$ cat src/rtl/sd_cmd_sequencer_if.sv
// Requester and phy-side signal bundle for the SD command sequencer.
// The slave modport is the sequencer; the master modport is the requester/phy side.
interface sd_cmd_sequencer_if #(
    parameter int unsigned CMD_W  = 38,
    parameter int unsigned RESP_W = 38
);
    logic [1:0]        iReq;
    logic [CMD_W-1:0]  iCmd0;
    logic [CMD_W-1:0]  iCmd1;
    logic [1:0]        oGrant;
    logic [1:0]        oDone;
    logic              oTimeout;
    logic [RESP_W-1:0] oResponse;
    logic              oStrobe_in;
    logic [CMD_W-1:0]  oCommand;
    logic              oAck_in;
    logic              oIdle_in;
    logic              iAck_out;
    logic              iCommand_timeout;
    logic [RESP_W-1:0] iResponse;

    modport slave (
        input  iReq, iCmd0, iCmd1, iAck_out, iCommand_timeout, iResponse,
        output oGrant, oDone, oTimeout, oResponse, oStrobe_in, oCommand, oAck_in, oIdle_in
    );

    modport master (
        output iReq, iCmd0, iCmd1, iAck_out, iCommand_timeout, iResponse,
        input  oGrant, oDone, oTimeout, oResponse, oStrobe_in, oCommand, oAck_in, oIdle_in
    );
endinterface

$ cat src/rtl/sd_cmd_sequencer.sv
// Arbitrates two requesters onto the SD phy command block, runs the strobe/ack
// handshake with a watchdog abort, and returns the captured response to the winner.
module sd_cmd_sequencer #(
    parameter int unsigned CMD_W       = 38,
    parameter int unsigned RESP_W      = 38,
    parameter int unsigned WDOG_CYCLES = 256,
    parameter int unsigned WDOG_W      = 9
) (
    input  logic               iClock_SD,
    input  logic               iReset,
    sd_cmd_sequencer_if.slave  bus
);

    localparam logic [WDOG_W-1:0] WDOG_LAST = WDOG_W'(WDOG_CYCLES - 1);

    typedef enum logic [2:0] {
        IDLE,
        ISSUE,
        RELEASE,
        ABORT,
        DONE
    } seqState_t;

    seqState_t         state;
    logic [WDOG_W-1:0] wdog;
    logic              rrLast;
    logic              grantIdx;
    logic              tflag;
    logic              pickIdx;

    // Requester 1 wins when alone, or when both ask and requester 0 went last.
    assign pickIdx = bus.iReq[1] & (~bus.iReq[0] | ~rrLast);

    always_ff @(posedge iClock_SD) begin
        if (iReset) begin
            state          <= IDLE;
            wdog           <= '0;
            rrLast         <= 1'b1;
            grantIdx       <= 1'b0;
            tflag          <= 1'b0;
            bus.oGrant     <= 2'b00;
            bus.oDone      <= 2'b00;
            bus.oTimeout   <= 1'b0;
            bus.oResponse  <= RESP_W'(0);
            bus.oStrobe_in <= 1'b0;
            bus.oCommand   <= CMD_W'(0);
            bus.oAck_in    <= 1'b0;
            bus.oIdle_in   <= 1'b0;
        end else begin
            bus.oDone    <= 2'b00;
            bus.oTimeout <= 1'b0;
            bus.oIdle_in <= 1'b0;
            unique case (state)
                IDLE: begin
                    if (bus.iReq != 2'b00) begin
                        grantIdx     <= pickIdx;
                        bus.oGrant   <= pickIdx ? 2'b10 : 2'b01;
                        bus.oCommand <= pickIdx ? bus.iCmd1 : bus.iCmd0;
                        wdog         <= '0;
                        state        <= ISSUE;
                    end
                end
                ISSUE: begin
                    bus.oStrobe_in <= 1'b1;
                    // Phy timeout outranks a coincident ack.
                    if (bus.iCommand_timeout) begin
                        bus.oResponse <= RESP_W'(0);
                        tflag         <= 1'b1;
                        state         <= RELEASE;
                    end else if (bus.iAck_out) begin
                        bus.oResponse <= bus.iResponse;
                        tflag         <= 1'b0;
                        state         <= RELEASE;
                    end else if (wdog == WDOG_LAST) begin
                        tflag <= 1'b1;
                        state <= ABORT;
                    end else begin
                        wdog <= wdog + WDOG_W'(1);
                    end
                end
                RELEASE: begin
                    bus.oStrobe_in <= 1'b0;
                    if (bus.iAck_out) begin
                        bus.oAck_in <= 1'b1;
                    end else begin
                        bus.oAck_in <= 1'b0;
                        state       <= DONE;
                    end
                end
                ABORT: begin
                    bus.oStrobe_in <= 1'b0;
                    bus.oIdle_in   <= 1'b1;
                    bus.oResponse  <= RESP_W'(0);
                    state          <= DONE;
                end
                DONE: begin
                    bus.oDone    <= grantIdx ? 2'b10 : 2'b01;
                    bus.oTimeout <= tflag;
                    rrLast       <= grantIdx;
                    bus.oGrant   <= 2'b00;
                    wdog         <= '0;
                    state        <= IDLE;
                end
                default: state <= IDLE;
            endcase
        end
    end

endmodule

$ cat src/flat_wrapper.sv
// flat-port wrapper written by rule: the top's interface ports become plain ports
module sd_cmd_sequencer_flat 
#(
    parameter int unsigned CMD_W       = 38,
    parameter int unsigned RESP_W      = 38,
    parameter int unsigned WDOG_CYCLES = 256,
    parameter int unsigned WDOG_W      = 9
)
  (iClock_SD, iReset, bus_iReq, bus_iCmd0, bus_iCmd1, bus_iAck_out, bus_iCommand_timeout, bus_iResponse, bus_oGrant, bus_oDone, bus_oTimeout, bus_oResponse, bus_oStrobe_in, bus_oCommand, bus_oAck_in, bus_oIdle_in);
  sd_cmd_sequencer_if #(.CMD_W(CMD_W), .RESP_W(RESP_W)) bus_i ();
  input  logic iClock_SD;
  input  logic iReset;
  input wire logic [$bits(bus_i.iReq)-1:0] bus_iReq;
  input wire logic [$bits(bus_i.iCmd0)-1:0] bus_iCmd0;
  input wire logic [$bits(bus_i.iCmd1)-1:0] bus_iCmd1;
  input wire logic [$bits(bus_i.iAck_out)-1:0] bus_iAck_out;
  input wire logic [$bits(bus_i.iCommand_timeout)-1:0] bus_iCommand_timeout;
  input wire logic [$bits(bus_i.iResponse)-1:0] bus_iResponse;
  output wire logic [$bits(bus_i.oGrant)-1:0] bus_oGrant;
  output wire logic [$bits(bus_i.oDone)-1:0] bus_oDone;
  output wire logic [$bits(bus_i.oTimeout)-1:0] bus_oTimeout;
  output wire logic [$bits(bus_i.oResponse)-1:0] bus_oResponse;
  output wire logic [$bits(bus_i.oStrobe_in)-1:0] bus_oStrobe_in;
  output wire logic [$bits(bus_i.oCommand)-1:0] bus_oCommand;
  output wire logic [$bits(bus_i.oAck_in)-1:0] bus_oAck_in;
  output wire logic [$bits(bus_i.oIdle_in)-1:0] bus_oIdle_in;
  assign bus_i.iReq = bus_iReq;
  assign bus_i.iCmd0 = bus_iCmd0;
  assign bus_i.iCmd1 = bus_iCmd1;
  assign bus_i.iAck_out = bus_iAck_out;
  assign bus_i.iCommand_timeout = bus_iCommand_timeout;
  assign bus_i.iResponse = bus_iResponse;
  assign bus_oGrant = bus_i.oGrant;
  assign bus_oDone = bus_i.oDone;
  assign bus_oTimeout = bus_i.oTimeout;
  assign bus_oResponse = bus_i.oResponse;
  assign bus_oStrobe_in = bus_i.oStrobe_in;
  assign bus_oCommand = bus_i.oCommand;
  assign bus_oAck_in = bus_i.oAck_in;
  assign bus_oIdle_in = bus_i.oIdle_in;
  sd_cmd_sequencer #(.CMD_W(CMD_W), .RESP_W(RESP_W), .WDOG_CYCLES(WDOG_CYCLES), .WDOG_W(WDOG_W)) u_core (.iClock_SD(iClock_SD), .iReset(iReset), .bus(bus_i));
endmodule
$ cat config.mk
export PLATFORM = asap7
export DESIGN_NAME = sd_cmd_sequencer_flat
export DESIGN_NICKNAME = d
export VERILOG_FILES = /design/src/rtl/sd_cmd_sequencer_if.sv /design/src/rtl/sd_cmd_sequencer.sv /design/src/flat_wrapper.sv
export SDC_FILE = /design/constraint.sdc
export NUM_CORES = 1
export LEC_CHECK = 0
export BUFFER_PORTS_ARGS = -buffer_cell BUFx4_ASAP7_75t_R
export CORE_ASPECT_RATIO = 1.4
export CORE_MARGIN = 2.5
export CORE_UTILIZATION = 30
export CORNER = TC
export CTS_BUF_LIST = BUFx2_ASAP7_75t_R
export CTS_CLUSTER_DIAMETER = 15
export DETAILED_ROUTE_END_ITERATION = 8
export PLACE_DENSITY = 0.65
export REMOVE_ABC_BUFFERS = 1
export SLEW_MARGIN = 20
export SYNTH_ARGS = -nofsm -noshare
export SYNTH_HDL_FRONTEND = slang
export SYNTH_SLANG_ARGS = --single-unit
export TNS_END_PERCENT = 1
$ cat constraint.sdc
# times in ps, capacitances in fF
create_clock -name iClock_SD -period 360 [get_ports iClock_SD]
set_input_delay 72 -clock iClock_SD [delete_from_list [all_inputs] [get_ports iClock_SD]]
set_output_delay 72 -clock iClock_SD [all_outputs]
set_load 1 [all_outputs]
==> results of run 1 <==
[path summary, 6_finish.rpt]
check | startpoint | endpoint | cells after the start
hold / removal | iReset | u_core.state[1]$_SDFFE_PP0P_ | 2
setup / recovery | u_core.state[0]$_SDFFE_PP0P_ | u_core.bus.oCommand[34]$_SDFFE_PP0P_ | 6
setup reg to reg | u_core.state[0]$_SDFFE_PP0P_ | u_core.bus.oCommand[34]$_SDFFE_PP0P_ | 6
hold reg to reg | u_core.wdog[7]$_SDFFE_PP0P_ | u_core.wdog[7]$_SDFFE_PP0P_ | 1
[synth_stat cells (all sizes together) (3+ instances only)]
library cell | instances | share of area
OR2 | 3 | 0.0041
NAND2 | 7 | 0.010
BUF | 37 | 0.046
AND2 | 43 | 0.058
AO222 | 38 | 0.10
INV | 100 | 0.068
AOI21 | 6 | 0.011
AND4 | 3 | 0.0052
DFFHQN | 99 | 0.45
OA21 | 46 | 0.072
NOR2 | 47 | 0.063
AO21 | 6 | 0.0081
AND3 | 47 | 0.064
OR3 | 9 | 0.012
OA211 | 7 | 0.013
[state kept, by name (all words and copies together) (netlist names), 2 cells and up]
name and cells:
u_core.bus.oCommand 38, u_core.bus.oDone 2, u_core.bus.oGrant 2, u_core.bus.oResponse 38, u_core.state 3, u_core.wdog 9
[report_power, final]
part           switching, mW  internal [mW]
clock network          0.110         0.0339
logic                  0.119          0.157
registers             0.0154          0.373
[worst max-delay path, delay by kind of cell, from the launching register on]
kind	cells	cell delay, ps
AO/OA/AOI/OAI	1	35
buffers and inverters	1	43
flip-flops	1	91
AND/OR/NAND/NOR	4	127
[stage by stage]
step / hold WS [ps] / utilization / std cells
floorplan: 50.1 / - / 469
global placement: 51.0 / 0.415 / 807
detailed placement: 52.0 / 0.415 / 807
CTS: 9.96 / 0.420 / 822
global route: 6.22 / 0.420 / 822
finish: 13.8 / 0.420 / 822
[logic make-up (layout without fill, tap and decap cells)]
| group | after synthesis | after routing | synth area share |
|---|---|---|---|
| AO/OA/AOI/OAI | 106 | 106 | 0.214 |
| buffers and inverters | 137 | 327 | 0.114 |
| flip-flops | 99 | 99 | 0.446 |
| AND/OR/NAND/NOR | 164 | 164 | 0.226 |
[layout make-up]
class | instances | area share
Sequential cell | 99 | 0.327
Multi-Input combinational cell | 270 | 0.323
Timing Repair Buffer | 212 | 0.246
Inverter | 100 | 0.0500
Tap cell | 126 | 0.0416
Clock buffer | 10 | 0.00825
Clock inverter | 5 | 0.00429
[per-layer routing]
metal  vias to the layer above  global-route usage
M4                         126              0.0429
M3                         346               0.102
M1                        2057                   -
M7                           -                   0
M5                           0              0.0461
M6                           0                   0
M2                        2668               0.108
==> reports/results.txt, run 1 <==
top flip-flop cell by instance count after synthesis: DFFHQNx1
count of vias placed by the detailed router: 5197
FF/Latch Area: 28.9 µm²
fillcell total: 1043
number of warnings reported in the yosys synthesis log: 1
largest net degree at the start of global routing: 62
cts bufs inserted: 9
number of iterations in the first detailed-routing pass: 4
maximum clock rate: 3130 MHz
share of layout cells above drive strength 1: 0.533
number of diodes: 0
Worst path max stage delay: 91 ps
global placer's final weighted congestion: 0.554
worst setup skew after layout: 9.30 ps
area delta synth->final: 36.3%
number of global-route vias before repair: 5031
root buffer selected by CTS: BUFx2
commonest cells after routing, fill and taps aside: BUFx4 (203), DFFHQNx1 (99), INVx1 (98)
DP Area: 87.2 µm²
fraction of synthesis flops using an asynchronous set or reset pin: 0
Static Leak: 87.2 nW
slowest library cell on the worst path: DFFHQNx1
wire length of the first global-routing pass: 2.88 mm
Post-Syn Area: 64.8 µm²
critical path class: reg2reg
DRC: 0
count of max-cap constraint violations: 0
post-place setup slack: 47.4 ps
detailed router's first-iteration violation count: 139
CTS-repair resized insts: 0
placeable core region: 210 µm²
Die Y: 22.4 µm
final hold viol count: 0
ANT nets after route: 0
final setup violation count: 0
amount of wire on M3 after detailed routing: 796 µm
gr usage total: 0.0597
share of the cycle needed by the critical path after routing: 0.888
Pwr per Cell Area: 9150 nW/µm²
flops & latches, synth: 99
area taken by multi-input logic gates: 28.5 µm²
routed wl M4: 288 µm
number of buffers inserted by hold repair at cts: 0
Post-DP HPWL: 1.59 mm
horizontal die dimension: 17.4 µm
Longest Clk Path Bufs: 2
I/O Pins: 204
post-detailed-route via-to-cell ratio: 6.32
cells after synthesis: 506
register-to-register path setup slack: 40 ps
min Tclk post-route: 320 ps
relative slew slack: 0.547
final worst-path setup slack: 40.4 ps
fin area: 88.3 µm²
RSZ-0062 raised after global routing: false
number of unique standard cell types used by synthesis: 28
Post-CTS Setup Bufs: 0
final layout net count: 812
peak ir drop on the vdd network: 2.92 mV
Port Buf Inserts: 203
CP startpoint kind: flip-flop
total design power: 808 µW
Tightest Pin Transition: 145 ps
required time of the critical path: 420 ps
Initial Util: 0.308
Worst Path Max Fanout: 29
Worst Setup End Kind: flip-flop
number of standard-cell rows in the floorplan: 63
Mapped Avg Cell Area: 0.128 µm²
clock latency of the later-clocked register in the worst-skew pair: 74 ps
post-CTS clock slew at the launch and capture registers of the worst setup and hold paths: 51 ps
status: finished clean
aggregate routed wire length: 1.97 mm
max layer used: M5
routed length per placed instance: 2.40 µm
critical-path cell list: AND3x2, NAND2x1, NOR2x1, BUFx6f, AO222x2, AND2x2
CTS tree: done
global route total overflow: 0
clk sinks: 99
wire length on M2: 669 µm
commonest non-fill, non-tap cell in the layout: BUFx4
fraction of the yosys area taken by sequential cells: 0.446
Arrival @ worst endpoint: 379 ps
area of the die: 390 µm²
class of the most critical hold timing path: in2reg
number of slew-limit violations in the final report: 0
H-tree levels: 3
sum of negative setup slack: 0 ps
(Power assumes the default switching activity.)
==> run 2: changes to the inputs <==
--- a/config.mk
+++ b/config.mk
@@ -5,7 +5,6 @@
 export SDC_FILE = /design/constraint.sdc
 export NUM_CORES = 1
 export LEC_CHECK = 0
-export BUFFER_PORTS_ARGS = -buffer_cell BUFx4_ASAP7_75t_R
 export CORE_ASPECT_RATIO = 1.4
 export CORE_MARGIN = 2.5
 export CORE_UTILIZATION = 30
@@ -13,7 +12,9 @@
 export CTS_BUF_LIST = BUFx2_ASAP7_75t_R
 export CTS_CLUSTER_DIAMETER = 15
 export DETAILED_ROUTE_END_ITERATION = 8
-export PLACE_DENSITY = 0.65
+export DONT_BUFFER_PORTS = 1
+export PLACE_DENSITY = 0.56
+export RECOVER_POWER = 100
 export REMOVE_ABC_BUFFERS = 1
 export SLEW_MARGIN = 20
 export SYNTH_ARGS = -nofsm -noshare
==> run 2 against run 1 <==
Compared with the run above:
- critical path depth is the same
- wire length shrank 13%
- clock power shrank 8%
- fmax shrank 7.6%
- non-clock buffer count shrank 201
- power shrank 12%
- critical path type unchanged
==> reports/results.txt, run 2 (same netlist as run 1, synthesis figures left out) <==
cell count along the critical path: 6
Initial Util: 0.308
critical path class: reg2reg
fin area: 67.4 µm²
I/O Pins: 204
routed length per placed instance: 2.79 µm
commonest non-fill, non-tap cell in the layout: DFFHQNx1
required time of the critical path: 419 ps
wire length on M2: 581 µm
share of the cycle needed by the critical path after routing: 0.961
number of global-route vias before repair: 4101
class of the most critical hold timing path: in2reg
min Tclk post-route: 346 ps
count of max-cap constraint violations: 0
commonest cells after routing, fill and taps aside: DFFHQNx1 (99), INVx1 (98), NOR2x1 (47), AND3x1 (47), OA21x2 (46)
RSZ-0062 raised after global routing: false
Pwr per Cell Area: 10600 nW/µm²
DRC: 0
cts bufs inserted: 9
Worst Setup End Kind: flip-flop
placeable core region: 210 µm²
H-tree levels: 3
aggregate routed wire length: 1.72 mm
routed wl M4: 295 µm
number of diodes: 0
register-to-register path setup slack: 14 ps
wire length of the first global-routing pass: 2.47 mm
relative slew slack: 0.229
detailed router's first-iteration violation count: 77
final hold viol count: 0
critical-path cell list: INVx3, AND4x2, NOR2x1, BUFx6f, NOR2x1, OA21x2
horizontal die dimension: 17.4 µm
Tightest Pin Transition: 247 ps
Longest Clk Path Bufs: 2
slowest library cell on the worst path: DFFHQNx1
area delta synth->final: 3.98%
number of cells on the worst hold path: 2
final setup violation count: 0
category of cells accounting for the largest share of critical-path delay: simple AND/OR/NAND/NOR gates
sum of negative setup slack: 0 ps
gr usage total: 0.0518
CP startpoint kind: flip-flop
number of slew-limit violations in the final report: 0
Post-DP HPWL: 1.33 mm
maximum clock rate: 2890 MHz
largest net degree at the start of global routing: 77
Static Leak: 56.3 nW
number of iterations in the first detailed-routing pass: 4
DP Area: 66.4 µm²
global placer's final weighted congestion: 0.546
post-place setup slack: 62.4 ps
status: finished clean
tightest hold margin: 9.79 ps
Die Y: 22.4 µm
final layout net count: 611
Top Registers: u_core.bus.oCommand: 38 flops, u_core.bus.oResponse: 38 flops, u_core.wdog: 9 flops
CTS tree: done
area of the die: 390 µm²
share of layout cells above drive strength 1: 0.335
Port Buf Inserts: 0
total design power: 713 µW
final worst-path setup slack: 13.9 ps
post-CTS clock slew at the launch and capture registers of the worst setup and hold paths: 50 ps
global route total overflow: 0
number of standard-cell rows in the floorplan: 63
Critical Path Most Common Cell: NOR2x1
Arrival @ worst endpoint: 405 ps
Worst Path Max Fanout: 76
worst setup skew after layout: 8.71 ps
ANT nets after route: 0
instance count after placement with tap cells included: 604
depth of the most critical reg-to-reg path: 6
non-filler cells in the finished layout: 619
count of vias placed by the detailed router: 4289
amount of wire on M3 after detailed routing: 632 µm
peak ir drop on the vdd network: 2.68 mV
worst path bufs/invs: 2
Worst path max stage delay: 86 ps
root buffer selected by CTS: BUFx2
post-detailed-route via-to-cell ratio: 6.93
clock latency of the later-clocked register in the worst-skew pair: 73 ps
CTS-repair resized insts: 0
clk sinks: 99
Core Util, Final: 0.320
run 2: where the power goes:
part	internal [mW]	switching, mW
sequential	0.373	0.0149
clock	0.0292	0.103
combinational	0.0873	0.106
total	0.489	0.224
run 2: worst paths after layout:
kind,from,endpoint
worst max-delay path,u_core.state[0]$_SDFFE_PP0P_,u_core.bus.oResponse[25]$_SDFFE_PP0P_
worst min-delay path,bus_iResponse[9],u_core.bus.oResponse[9]$_SDFFE_PP0P_
worst max register to register,u_core.state[0]$_SDFFE_PP0P_,u_core.bus.oResponse[25]$_SDFFE_PP0P_
worst min register to register,u_core.wdog[7]$_SDFFE_PP0P_,u_core.wdog[7]$_SDFFE_PP0P_
run 2: area by class of cell:
| class | count | area, µm² |
|---|---|---|
| Inverter | 100 | 4.42 |
| Clock inverter | 4 | 0.262 |
| Fill cell | 963 | 143 |
| Clock buffer | 9 | 0.656 |
| Tap cell | 126 | 3.67 |
| Sequential cell | 99 | 28.9 |
| Timing Repair Buffer | 11 | 1.06 |
| Multi-Input combinational cell | 270 | 28.4 |
run 2: worst reg2reg max path, delay by kind of cell (launching register included):
family	cells	stage delay (ps)
and+or+nand+nor	3	169
AOI/OAI and AO/OA	1	30
buffers and inverters	2	52
DFF	1	86
run 2: timing repair:
item	4_1_cts	5_1_grt
hold buffers	1	1
setup endpoints to repair	0	0
setup buffers	0	0
hold endpoints to repair	6	1
run 2: routing by layer:
layer,vias up,share of wire,track usage
M5,0,0.12,0.0432
M2,2208,0.34,0.0947
M6,0,0,0
M3,311,0.37,0.0815
M4,117,0.17,0.0416
M7,-,0,0
M1,1653,-,-
